<file path="src/rtl/arb4_rr.sv">
// arb4_rr: four-way round-robin arbiter for one shared 4:1 single-bit mux.
// Requesters hold req[i] until served; gnt is one-hot, sel drives the mux
// select, busy flags an active grant. All outputs come from flops.
//
// Optional build macro ARB4_HOLD_LIMIT_EN: caps a single owner at MAX_HOLD
// consecutive grant cycles whenever another requester is waiting. Without it,
// an owner keeps the grant for as long as it holds its request.
//
// state | meaning
// IDLE  | no grant, busy=0, gnt=0, sel holds last owner
// GRANT | one requester owns the mux, busy=1, gnt one-hot on sel
module arb4_rr #(
  parameter int unsigned MAX_HOLD = 8
) (
  input  logic       clk,
  input  logic       rst_n,
  input  logic [3:0] req,
  output logic [3:0] gnt,
  output logic [1:0] sel,
  output logic       busy
);

  typedef enum logic {IDLE = 1'b0, GRANT = 1'b1} state_t;

  state_t     state_q, state_d;
  logic [1:0] ptr_q, ptr_d;
  logic [1:0] sel_d;
  logic [3:0] gnt_d;

  logic [3:0] others;
  logic [2:0] pick_idle;
  logic [2:0] pick_next;
  logic       own_req;
  logic       hold_expire;
  logic       hand_off;

  // First set bit of r scanning start, start+1, ... mod 4; {found, index}.
  function automatic logic [2:0] rr_pick(input logic [3:0] r, input logic [1:0] start);
    logic [1:0] idx;
    logic [2:0] res;
    res = 3'b000;
    for (int k = 3; k >= 0; k--) begin
      idx = start + 2'(k);
      if (r[idx]) res = {1'b1, idx};
    end
    return res;
  endfunction

  // In GRANT gnt is the owner's one-hot, so this masks out the current owner.
  assign others    = req & ~gnt;
  assign own_req   = req[sel];
  assign pick_idle = rr_pick(req, ptr_q);
  // The released owner sits last in the new order, so it is served after everyone else.
  assign pick_next = rr_pick(others, sel + 2'd1);

`ifdef ARB4_HOLD_LIMIT_EN
  localparam logic [7:0] HOLD_LAST = 8'(MAX_HOLD - 1);

  logic [7:0] hold_q, hold_d;

  assign hold_expire = own_req && (hold_q == HOLD_LAST) && (|others);

  // Hold counter register.
  always_ff @(posedge clk or negedge rst_n) begin
    if (!rst_n) hold_q <= 8'd0;
    else        hold_q <= hold_d;
  end

  // Clear on owner change or at the limit with nobody waiting, else count up.
  always_comb begin
    hold_d = 8'd0;
    if (state_q == GRANT && !hand_off) begin
      if (hold_q == HOLD_LAST) hold_d = 8'd0;
      else                     hold_d = hold_q + 8'd1;
    end
  end
`else
  logic unused_max_hold;

  assign unused_max_hold = ^MAX_HOLD;
  assign hold_expire     = 1'b0;
`endif

  assign hand_off = (state_q == GRANT) && (!own_req || hold_expire);

  // State and registered outputs; reset lands in IDLE with requester 0 first.
  always_ff @(posedge clk or negedge rst_n) begin
    if (!rst_n) begin
      state_q <= IDLE;
      ptr_q   <= 2'd0;
      sel     <= 2'd0;
      gnt     <= 4'b0000;
    end else begin
      state_q <= state_d;
      ptr_q   <= ptr_d;
      sel     <= sel_d;
      gnt     <= gnt_d;
    end
  end

  // Next-state decision.
  always_comb begin
    state_d = state_q;
    case (state_q)
      IDLE:    if (pick_idle[2]) state_d = GRANT;
      GRANT:   if (hand_off && !pick_next[2]) state_d = IDLE;
      default: state_d = IDLE;
    endcase
  end

  // Next grant, select and priority pointer; sel only moves with a new owner.
  always_comb begin
    gnt_d = gnt;
    sel_d = sel;
    ptr_d = ptr_q;
    case (state_q)
      IDLE: begin
        if (pick_idle[2]) begin
          sel_d = pick_idle[1:0];
          gnt_d = 4'b0001 << pick_idle[1:0];
        end
      end
      GRANT: begin
        if (hand_off) begin
          ptr_d = sel + 2'd1;
          if (pick_next[2]) begin
            sel_d = pick_next[1:0];
            gnt_d = 4'b0001 << pick_next[1:0];
          end else begin
            gnt_d = 4'b0000;
          end
        end
      end
      default: gnt_d = 4'b0000;
    endcase
  end

  assign busy = (state_q == GRANT);

endmodule

</file>
<file path="config.mk">
export PLATFORM = asap7
export DESIGN_NAME = arb4_rr
export DESIGN_NICKNAME = d
export VERILOG_FILES = /design/src/rtl/arb4_rr.sv
export SDC_FILE = /design/constraint.sdc
export NUM_CORES = 1
export LEC_CHECK = 0
export BUFFER_PORTS_ARGS = -buffer_cell BUFx2_ASAP7_75t_R
export CAP_MARGIN = 20
export CORE_UTILIZATION = 57
export CORNER = TC
export CTS_CLUSTER_SIZE = 40
export DETAILED_ROUTE_END_ITERATION = 10
export PLACE_DENSITY = 0.91
export SLEW_MARGIN = 40
export SYNTH_ARGS = -nofsm -noshare
export SYNTH_HDL_FRONTEND = slang
export SYNTH_SLANG_ARGS = --single-unit
</file>
<file path="constraint.sdc">
# times in ps, capacitances in fF
create_clock -name clk -period 315 [get_ports clk]
set_clock_uncertainty 5 [all_clocks]
set_input_delay 63 -clock clk [delete_from_list [all_inputs] [get_ports clk]]
set_output_delay 63 -clock clk [all_outputs]
set_load 2 [all_outputs]
</file>
Word-level counts from Yosys, hierarchy flattened
Index checks and enable logic that the tools add are counted.
{"block": "classes", "n_reduce_logical": 7, "n_mux": 37, "shift": 2, "n_bitwise": 3, "add_sub_neg": 7, "magnitude_cmp": 9, "eq_ne": 3}
{"operator": "less-than comparator 2 x 3 -> 1 bit (second input constant)", "n": 9}
{"operator": "two-way mux 3 bit", "n": 8}
{"operator": "binary-select mux 1 bit (select 2 bit)", "n": 9}
{"operator": "two-way mux 4 bit", "n": 3}
{"operator": "two-way mux 1 bit", "n": 11}
{"operator": "adder 2 bit (second input constant)", "n": 4}
{"operator": "case mux 4 bit (2 select lines)", "n": 1}
{"operator": "<< shifter 1 x 2 -> 4 bit (first input constant)", "n": 2}
{"operator": "adder 2 x 1 -> 2 bit (second input constant)", "n": 3}
{"operator": "two-way mux 2 bit", "n": 3}
{"operator": "bitwise AND 4 bit", "n": 1}
{"operator": "inequality test 2 x 1 -> 1 bit (second input constant)", "n": 2}
{"operator": "NOT 4 bit", "n": 1}
{"operator": "case mux 2 bit (2 select lines)", "n": 1}
{"operator": "AND reduction 2 bit", "n": 2}
{"operator": "AND reduction 3 bit", "n": 1}
{"operator": "logical AND 1 bit", "n": 2}
{"operator": "zero test 1 bit", "n": 2}
{"operator": "inequality test 2 bit (second input constant)", "n": 1}
{"operator": "case mux 1 bit (2 select lines)", "n": 1}
{"operator": "NOT 1 bit", "n": 1}
{"block": "word_totals", "wordCells": 72, "input_bits": 6, "regBits": 9}

Logic depth before layout (Yosys ltp)
Gate-level depths: netlist (run 1).
{"block": "logic_depth", "word_depth": 12, "ltp_mapped": 6, "ltp_nobuf": 5}

Worst setup path before layout (run 1)
Ideal clock, no wire load.
{"block": "synth_timing", "kind": "flip-flop to flip-flop", "start": "register sel[0]", "end": "register gnt[2]", "setup_slack_ps": 72.1, "n_path_buf": 1, "stages_incl_launch_ff": 7, "t_arrival_ps": 219.0, "setup_time_ps": 18.8, "cell_sequence": "DFFASRHQNx1 BUFx3 AND4x2 AOI21x1 AND3x1 AND4x1 OA22x2"}
{"block": "synth_between", "elab_chain_cells": 12, "elab_cells_between_ends": 26}
{"element": "start, declared", "line": "19", "rtl": "output logic [1:0] sel,"}
{"element": "start signal, assigned", "line": "96", "rtl": "sel <= sel_d;"}
{"element": "adder 2 x 1 -> 2 bit", "line": "54", "rtl": "assign pick_next = rr_pick(others, sel + 2'd1);"}
{"element": "adder 2 bit", "line": "43", "rtl": "idx = start + 2'(k);"}
{"element": "binary-select mux 1 bit (select 2 bit)", "line": "44", "rtl": "if (r[idx]) res = {1'b1, idx};"}
{"element": "two-way mux 1 bit (not written as such)", "line": "44"}
{"element": "two-way mux 3 bit (4 in a row)", "line": "44"}
{"element": "<< shifter 1 x 2 -> 4 bit", "line": "128", "rtl": "gnt_d = 4'b0001 << pick_next[1:0];"}
{"element": "two-way mux 4 bit", "line": "126", "rtl": "if (pick_next[2]) begin"}
{"element": "two-way mux 4 bit", "line": "124", "rtl": "if (hand_off) begin"}
{"element": "case mux 4 bit (2 select lines)", "line": "116", "rtl": "case (state_q)"}
{"element": "end signal, assigned", "line": "97", "rtl": "gnt <= gnt_d;"}
{"element": "end, declared", "line": "18", "rtl": "output logic [3:0] gnt,"}
Several ways; a longest one is shown, not always the timed one. The select of a mux whose other input is x is not followed.
A chain may end at the register's enable or synchronous reset.

Worst setup path in the final report (run 1)
{"block": "layout_timing", "start": "register sel[1]", "end": "register gnt[0]"}
The elaborated chain is that of the path after synthesis.

==> reports/metrics.yaml, run 1 <==
run_status:
  status: "complete, no violations"
power:
  power.total_mw: 0.347
  power.share.clock_pct: 7.3
  p_leak_nw: 9.19
  swShare_pct: 44.1
  internal_power_mw: 0.194
  p_per_area_nw_per_um2: 23700
  p_comb_share_pct: 66.9
  switching_power_mw: 0.153
  vdd.ir_drop.worst_uv: 9080
  seqPwrFrac_pct: 25.8
clock_network:
  clock-root-buffer: "BUFx2"
  cts_max_path_buffers: 2
  cts_tree: "built"
  cts_hold_buffers: 0
  cts_resized: 0
  clock_latency_ps: 40
  cts_max_level: 1
  cts_setup_buffers: 0
  numCtsBuffers: 3
  clk_pin_slew_ps: 19
  cts.sinks: 9
critical_path:
  crit_path_top_delay_cell: "DFFASRHQNx1"
  crit_start: "sel[1]"
  slowest_delay_ps: 93
  crit_type: "reg2reg"
  endpoint_kind: "register"
  critical_path.top_delay_family: "compound AO/OA/AOI/OAI gates"
  path_buf_inv: 0
  worst-r2r-setup-slack_ps: 47
  path_max_fanout: 8
  critPathArrivalTime_ps: 286
  crit_chain: "OA211x2 -> OAI21x1 -> AO32x1 -> OA22x2"
  startpoint_type: "register"
  reg2reg_to: "gnt[0]"
  r2r_start: "sel[1]"
  ff2ff_path_depth: 4
  worstPathRequired_ps: 333
floorplan:
  dieArea_um2: 44.7
  die_h_um: 6.69
  coreArea_um2: 21.3
  rows: 17
  fp.dieW_um: 6.69
  initial_core_util_pct: 58.8
  ios: 13
final_layout:
  final_cell_mix: "16 x BUFx2, 12 x NAND2x1, 11 x INVx1"
  syn_to_final_growth_pct: 17.1
  drive_gt1_share_pct: 35.3
  multi_input_area_um2: 7.81
  seq_area_um2: 3.41
  nets: 126
  fillCellCount: 115
  layout_commonest_cell: "BUFx2"
  antenna_cells: 0
  final_cell_area_um2: 14.7
route:
  wl_um: 244
  first_pass_iters: 3
  via_per_inst: 6.41
  drt-initial-drc-count: 22
  post_drt_wl_per_cell_um: 1.59
  ant_nets: 0
  routed-via-count: 981
  drcViolationCount: 0
timing:
  post-route-period-util_pct: 85.1
  finalSetupTns_ps: 0
  fmaxAchievable_mhz: 3730
  drv_slew: 0
  finalSetupViolCount: 0
  worst_pin_slew_ps: 95.9
  finalHoldViolCount: 0
  rsz0062_at_grt: "no"
  relSlewSlack_pct: 70.0
  fin_crit_ps: 268
flow_run:
  maxCapViolCount: 0
synth:
  synth_ff_type: "DFFASRHQNx1"
  yosys.cell_types.count: 35
  seq_area_frac_synth_pct: 27.2
  synthesis.area_um2: 12.5
  synth_seq_cells: 9
  synthArstFlopShare_pct: 100
  syn_inst: 97
  yosys_warnings: 1
  syn-mean-instance-area_um2: 0.129
grt:
  grt_max_degree: 12
  grt_pass1_vias: 964
  grt_first_pass_wirelength_um: 408
  gr-usage-all-layers_pct: 7.44
  overflow: 0
placement:
  gp_congestion: 0.493
  dp_hpwl_um: 202
  port_buffers: 12
  dpl_cell_area_um2: 14.4
min_path:
  hold_class: "in2async"
[flip-flops by register name, indices dropped and copies added (netlist names)]
signal	flops
busy	1
gnt	4
sel	2
ptr_q	2
[cells by family after synthesis]
logic type             synth area share (%)
AND/OR/NAND/NOR                        25.3
other                                 0.349
XOR/XNOR                               1.28
buffers and inverters                  10.0
AO/OA/AOI/OAI                          35.9
flip-flops                             27.2
[area by class of cell]
| type | count | share of cell area (%) |
|---|---|---|
| tie | 9 | 2.68 |
| clock buffer | 4 | 1.99 |
| inverter | 12 | 4.27 |
| sequential | 9 | 23.3 |
| tap | 34 | 6.76 |
| multi-input combinational | 70 | 53.3 |
| timing repair buffer | 15 | 7.75 |
[power by group through the flow]
stage	registers, mW	logic (mW)	clock network (mW)
floorplan	0.0784	0.213	0
global placement	0.0894	0.229	0
detailed placement	0.0899	0.232	0
CTS	0.0892	0.232	0.0253
global route	0.0909	0.243	0.0266
finish	0.0895	0.232	0.0254
[metal layers]
metal,track usage [%],vias up,routed length (um)
M3,15.9,49,126
M1,-,388,-
M6,0,0,0
M4,2.24,10,24
M7,0,-,0
M2,15.2,534,85
M5,2.79,0,8
[cell usage after synthesis, types with 3 or more instances]
cell type,number,share of area [%]
OR3x1,4,2.8
AOI21x1,3,2.8
DFFASRHQNx1,9,27
NAND2x1,12,8.4
OA21x2,5,4.1
INVx1,11,3.8
AND3x1,4,2.8
AO32x1,4,3.7
AND2x2,5,3.5
AO21x1,6,4.2
OA22x2,3,3.5
[per-stage QoR]
stage | hold slack (ps) | worst slack [ps] | std cells | util [%]
2_1_floorplan | 36.8 | 72.1 | 105 | -
3_3_place_gp | 60.1 | 51.9 | 149 | 67.4
3_5_place_dp | 60.0 | 48.8 | 149 | 67.4
4_1_cts | 13.3 | 46.6 | 153 | 68.8
5_1_grt | 12.2 | 40.6 | 153 | 68.8
6_report | 12.8 | 46.9 | 153 | 68.8
[worst max-delay path by stage]
stage / endpoint / slack (ps) / cells after the start
global route: gnt[2] / 41 / 4
finish: gnt[0] / 47 / 4
floorplan: gnt[2] / 72 / 6
global placement: gnt[1] / 52 / 4
detailed placement: gnt[1] / 49 / 4
CTS: gnt[2] / 47 / 4
No activity file was read; power rests on OpenSTA's default activity.
==> run 2, diff against run 1 <==
--- a/config.mk
+++ b/config.mk
@@ -5,13 +5,15 @@
 export SDC_FILE = /design/constraint.sdc
 export NUM_CORES = 1
 export LEC_CHECK = 0
-export BUFFER_PORTS_ARGS = -buffer_cell BUFx2_ASAP7_75t_R
+export BUFFER_PORTS_ARGS = -buffer_cell BUFx4_ASAP7_75t_R
 export CAP_MARGIN = 20
 export CORE_UTILIZATION = 57
 export CORNER = TC
+export CTS_BUF_LIST = BUFx16f_ASAP7_75t_R
 export CTS_CLUSTER_SIZE = 40
 export DETAILED_ROUTE_END_ITERATION = 10
 export PLACE_DENSITY = 0.91
+export SETUP_SLACK_MARGIN = 50.0
 export SLEW_MARGIN = 40
 export SYNTH_ARGS = -nofsm -noshare
 export SYNTH_HDL_FRONTEND = slang
==> run 2 against run 1 <==
  * Cell count is 0.65% higher
  * Global-route usage is 0.66 points higher
  * Sequential cell count stayed put
  * Critical endpoint is now gnt[1]
  * Register-to-register slack better by 18 ps
  * Utilization is 6.0 points higher
  * Worst setup slack better by 18 ps
  * Fmax is 7.2% higher
  * Clock-buffer cell count is 1 lower
  * Critical path depth is 2 higher
  * Routed wire length is 14% higher
  * Combinational power is 14% higher
  * Power is 23% higher
==> reports/metrics.yaml, run 2 (synthesized netlist as in run 1, its figures left out) <==
critical_path:
  ff2ff_path_depth: 6  # +2
  cp-endpoint: "gnt[1]"
  critPathArrivalTime_ps: 261  # -25 ps
  endpoint_kind: "register"
  startpoint_type: "register"
  reg2reg_to: "gnt[1]"
  path_max_fanout: 12  # +4
  r2r_start: "sel[0]"
  worst-r2r-setup-slack_ps: 65  # +18 ps
  crit_start: "sel[0]"
  crit_type: "reg2reg"
  worstPathRequired_ps: 326  # -7 ps
timing:
  finalHoldViolCount: 0  # unchanged
  fin_crit_ps: 250  # -18.0 ps
  worst_pin_slew_ps: 60.4  # -35.5 ps
  relSlewSlack_pct: 81.1  # +11 points
  post-route-period-util_pct: 79.4  # -5.7 points
  rsz0062_at_grt: "no"
  finalSetupViolCount: 0  # unchanged
  finalSetupTns_ps: 0  # unchanged
  fmaxAchievable_mhz: 4000  # +7.2%
  drv_slew: 0  # unchanged
grt:
  gr-usage-all-layers_pct: 8.10  # +0.66 points
  grt_max_degree: 13  # +1
  grt_pass1_vias: 950  # -1.5%
  overflow: 0  # unchanged
  grt_first_pass_wirelength_um: 441  # +8.1%
clock_network:
  clock-root-buffer: "BUFx16f"
  cts_resized: 0  # unchanged
  cts_max_path_buffers: 2  # unchanged
  cts_hold_buffers: 0  # unchanged
  numCtsBuffers: 3  # unchanged
  clk_pin_slew_ps: 8  # -11 ps
  cts.sinks: 9  # unchanged
  clock_latency_ps: 34  # -5 ps
  cts_tree: "built"
  cts_max_level: 1  # unchanged
route:
  wl_um: 279  # +14%
  routed-via-count: 1051  # +7.1%
  drt-initial-drc-count: 43  # +95%
  via_per_inst: 6.82  # +6.4%
  drcViolationCount: 0  # unchanged
  first_pass_iters: 4  # +1
  ant_nets: 0  # unchanged
  post_drt_wl_per_cell_um: 1.81  # +14%
flow_run:
  maxCapViolCount: 0  # unchanged
power:
  p_leak_nw: 11.5  # +25%
  vdd.ir_drop.worst_uv: 10800  # +19%
  p_per_area_nw_per_um2: 26900  # +14%
floorplan:
  dieArea_um2: 44.7  # unchanged
  initial_core_util_pct: 58.8  # unchanged
  rows: 17  # unchanged
  coreArea_um2: 21.3  # unchanged
  fp.dieW_um: 6.69  # unchanged
  die_h_um: 6.69  # unchanged
  ios: 13  # unchanged
final_layout:
  drive_gt1_share_pct: 35.0  # -0.29 points
  largest_reg_flops: 4  # unchanged
  top_regs: "gnt: 4 flops, ptr_q: 2 flops, sel: 2 flops"
  utilization_pct: 74.8  # +6.0 points
  final_cell_mix: "12 x INVx1, 12 x NAND2x1, 12 x BUFx4"
  nets: 127  # +0.79%
  top_register: "gnt"
  antenna_cells: 0  # unchanged
  syn_to_final_growth_pct: 27.2
placement:
  gp_congestion: 0.533  # +8.1%
  dp_hpwl_um: 203  # +0.44%
  port_buffers: 12  # unchanged
run_status:
  status: "complete, no violations"
min_path:
  hold_class: "in2async"
## run 2: worst min-delay path by stage
stage                     start        to  slack, ps
after floorplan           rst_n      busy         37
after global placement    rst_n  ptr_q[1]         61
after detailed placement  rst_n  ptr_q[1]         61
after CTS                 rst_n  ptr_q[1]         24
after global routing      rst_n  ptr_q[1]         25
final                     rst_n    sel[0]         24
## run 2: cell type report
class / count / area, um^2
flip-flops and latches: 9 / 3.41
clock buffers: 3 / 0.962
multi-input cells: 70 / 7.81
tie cells: 9 / 0.394
clock inverters: 1 / 0.0437
well taps: 34 / 0.991
inverters: 12 / 0.627
repair buffers: 16 / 1.69
fillers: 109 / 5.38
## run 2: power by group
part | switching (mW) | total [mW] | internal (mW)
combinational | 0.131 | 0.264 | 0.134
clock | 0.0177 | 0.0839 | 0.0662
sequential | 0.0182 | 0.0800 | 0.0618
total | 0.167 | 0.428 | 0.262
## run 2: metrics by stage
stage	std cells	setup slack, ps	hold WS, ps	instance area [um^2]	total power, mW
floorplan	105	72.1	36.8	12.9	0.291
global placement	148	48.4	60.8	14.6	0.325
detailed placement	148	45.8	61.3	14.6	0.329
CTS	153	50.2	24.4	15.8	0.420
global route	154	59.6	24.7	15.9	0.440
finish	154	64.9	24.3	15.9	0.428
## run 2: what timing repair did
action	4_1_cts	5_1_grt
endpoints found under the hold margin	0	0
endpoints found under the setup margin	6	4
setup buffers	1	1
## run 2: layer usage
| layer | track usage [%] | part of all wire (%) | up-vias | wire length [um] |
|---|---|---|---|---|
| M1 | - | - | 390 | - |
| M2 | 18.3 | 33 | 558 | 92 |
| M3 | 16.4 | 52 | 92 | 144 |
| M4 | 2.04 | 13 | 11 | 35 |
| M5 | 2.59 | 2.5 | 0 | 7 |
| M6 | 0 | 0 | 0 | 0 |
| M7 | 0 | 0 | - | 0 |
## run 2: critical path, stage by stage, from the launching register on
cell,delay (ps)
DFFASRHQNx1,57
BUFx6f,27
NAND2x1,10
OA211x2,38
OAI21x1,34
AND2x2,32
OA31x2,27
==> run 3, diff against run 2 <==
--- a/config.mk
+++ b/config.mk
@@ -7,12 +7,12 @@
 export LEC_CHECK = 0
 export BUFFER_PORTS_ARGS = -buffer_cell BUFx4_ASAP7_75t_R
 export CAP_MARGIN = 20
-export CORE_UTILIZATION = 57
+export CORE_UTILIZATION = 51
 export CORNER = TC
 export CTS_BUF_LIST = BUFx16f_ASAP7_75t_R
 export CTS_CLUSTER_SIZE = 40
 export DETAILED_ROUTE_END_ITERATION = 10
-export PLACE_DENSITY = 0.91
+export PLACE_DENSITY = 0.87
 export SETUP_SLACK_MARGIN = 50.0
 export SLEW_MARGIN = 40
 export SYNTH_ARGS = -nofsm -noshare
==> constraint.sdc (replaced) <==
# times in ps, capacitances in fF
create_clock -name clk -period 221 [get_ports clk]
set_clock_uncertainty 5 [all_clocks]
set_input_delay 44.2 -clock clk [delete_from_list [all_inputs] [get_ports clk]]
set_output_delay 44.2 -clock clk [all_outputs]
set_load 2 [all_outputs]
==> run 3 against run 2 <==
  * Sequential power up 41%
  * Highest routed layer unchanged
  * Via count up 9.9%
  * Sequential share of layout area shrank 2.3 points
  * The flow now finishes with violations (negative setup slack)
==> reports/metrics.yaml, run 3 (synthesized netlist as in run 1, its figures left out) <==
critical_path:
  path_buf_inv: 1  # unchanged
  endpoint_kind: "register"
  critPathArrivalTime_ps: 254  # -8 ps
  critical_path.top_delay_family: "compound AO/OA/AOI/OAI gates"
  startpoint_type: "register"
  crit_type: "reg2reg"
  path_max_fanout: 11  # -1
  worstPathRequired_ps: 234  # -92 ps
  worst-r2r-setup-slack_ps: -20  # -85 ps
  crit_chain: "BUFx6f -> NAND2x1 -> OA211x2 -> OAI21x1 -> AO32x1 -> OA22x2"
  slowest_delay_ps: 57  # about the same
  crit_path_top_delay_cell: "DFFASRHQNx1"
route:
  routed-via-count: 1155  # +9.9%
  dr_wl_m4_um: 32  # -8.6%
  via_per_inst: 6.68  # -2.2%
  post_drt_wl_per_cell_um: 1.76  # -2.7%
  ant_nets: 0  # unchanged
  first_pass_iters: 4  # unchanged
  wl_m2_um: 96  # +4.3%
  wl_m3_um: 169  # +17%
  drcViolationCount: 0  # unchanged
  drt-initial-drc-count: 49  # +14%
  wl_um: 305  # +9.3%
timing:
  finalHoldViolCount: 0  # unchanged
  finalSetupViolCount: 11  # +11
  worst_pin_slew_ps: 52.1  # -8.34 ps
  rsz0062_at_grt: "yes"
  fin_crit_ps: 241  # -9.34 ps
  setup_slack_ps: -19.8  # -84.7 ps
  drv_slew: 0  # unchanged
  fin_hold_ws_ps: 5.88  # -18.4 ps
  post-route-period-util_pct: 109  # +30 points
  relSlewSlack_pct: 83.7  # +2.6 points
  fmaxAchievable_mhz: 4150  # +3.9%
  finalSetupTns_ps: -159  # -159 ps
clock_network:
  cts_max_level: 1  # unchanged
  cts_hold_buffers: 0  # unchanged
  numCtsBuffers: 3  # unchanged
  clock_latency_ps: 35  # about the same
  clock-root-buffer: "BUFx16f"
  cts.sinks: 9  # unchanged
  cts_max_path_buffers: 2  # unchanged
  cts_tree: "built"
  clk_pin_slew_ps: 8  # about the same
run_status:
  status: "complete, but fails checks"
  violations: "negative setup slack"
final_layout:
  utilization_pct: 74.8  # +0.087 points
  fillCellCount: 128  # +17%
  final_cell_mix: "16 x BUFx3, 12 x NAND2x1, 9 x INVx1, 9 x DFFASRHQNx1, 9 x TIEHIx1"
  antenna_cells: 0  # unchanged
  drive_gt1_share_pct: 45.3  # +10 points
  nets: 144  # +13%
  syn_to_final_growth_pct: 42.7
  layout_commonest_cell: "BUFx3"
  largest_reg_flops: 4  # unchanged
  top_register: "gnt"
  top_regs: "gnt: 4 flops, ptr_q: 2 flops, sel: 2 flops"
placement:
  gp_congestion: 0.505  # -5.1%
  port_buffers: 12  # unchanged
  dp_hpwl_um: 224  # +10%
min_path:
  hold_class: "in2async"
floorplan:
  coreArea_um2: 23.9  # +12%
  ios: 13  # unchanged
  die_h_um: 6.96  # +4.0%
  dieArea_um2: 48.4  # +8.2%
  initial_core_util_pct: 52.4  # -6.3 points
  rows: 18  # +1
  fp.dieW_um: 6.96  # +4.0%
power:
  vdd.ir_drop.worst_uv: 17600  # +63%
  p_per_area_nw_per_um2: 38700  # +44%
  power.total_mw: 0.692  # +62%
  p_leak_nw: 14.0  # +23%
grt:
  grt_util_m2_pct: 15.9  # -2.4 points
  overflow: 0  # unchanged
  grt_first_pass_wirelength_um: 485  # +10%
  use_m4_pct: 2.13  # +0.085 points
  grt_max_degree: 12  # -1
  grt_pass1_vias: 1070  # +13%
  busiest_layer: "M3"
  gr-usage-all-layers_pct: 7.80  # -0.31 points
  grtUsagem3_pct: 17.2  # +0.82 points
flow_run:
  maxCapViolCount: 0  # unchanged
## run 3: per-layer routing
metal / up-vias / part of all wire [%]
M3: 79 / 55
M6: 0 / 0
M4: 13 / 10
M7: - / 0
M1: 424 / -
M5: 0 / 2.3
M2: 639 / 31
## run 3: layout make-up
class	count	area, um^2	share of cell area, %
Multi-Input combinational cell	70	7.81	43.7
Timing Repair Buffer	33	3.51	19.7
Sequential cell	9	3.41	19.1
Tap cell	36	1.05	5.87
Clock buffer	3	0.962	5.38
Inverter	12	0.685	3.83
Tie cell	9	0.394	2.20
Clock inverter	1	0.0437	0.245
## run 3: per-stage QoR
stage | instance area [um^2] | setup WS [ps] | instances
global placement | 15.8 | -16.7 | 161
finish | 17.9 | -19.8 | 173
global route | 17.9 | -24.2 | 173
detailed placement | 15.8 | -19.7 | 161
floorplan | 12.9 | -20.0 | 105
CTS | 17.3 | -19.4 | 168
## run 3: where the power goes
group	total [mW]	leakage, nW	internal [mW]	switching, mW
Clock	0.121	1.56	0.0944	0.0268
Combinational	0.458	10.9	0.254	0.205
Sequential	0.113	1.62	0.0880	0.0247
## run 3: worst paths after layout
path | startpoint | endpoint | depth (start not counted)
worst max-delay path | sel[0] | gnt[3] | 6
worst min-delay path | rst_n | gnt[0] | 1
worst max register to register | sel[0] | gnt[3] | 6
worst min register to register | busy | busy | 2
max in group asynchronous | rst_n | gnt[3] | 1
min in group clk | busy | busy | 2
## run 3: what timing repair did
| item | 4_1_cts | 5_1_grt |
|---|---|---|
| pin swaps | 6 | 1 |
| setup buffers | 3 | 5 |
| endpoints found under the setup margin | 16 | 16 |
| resized for setup | 10 | 5 |
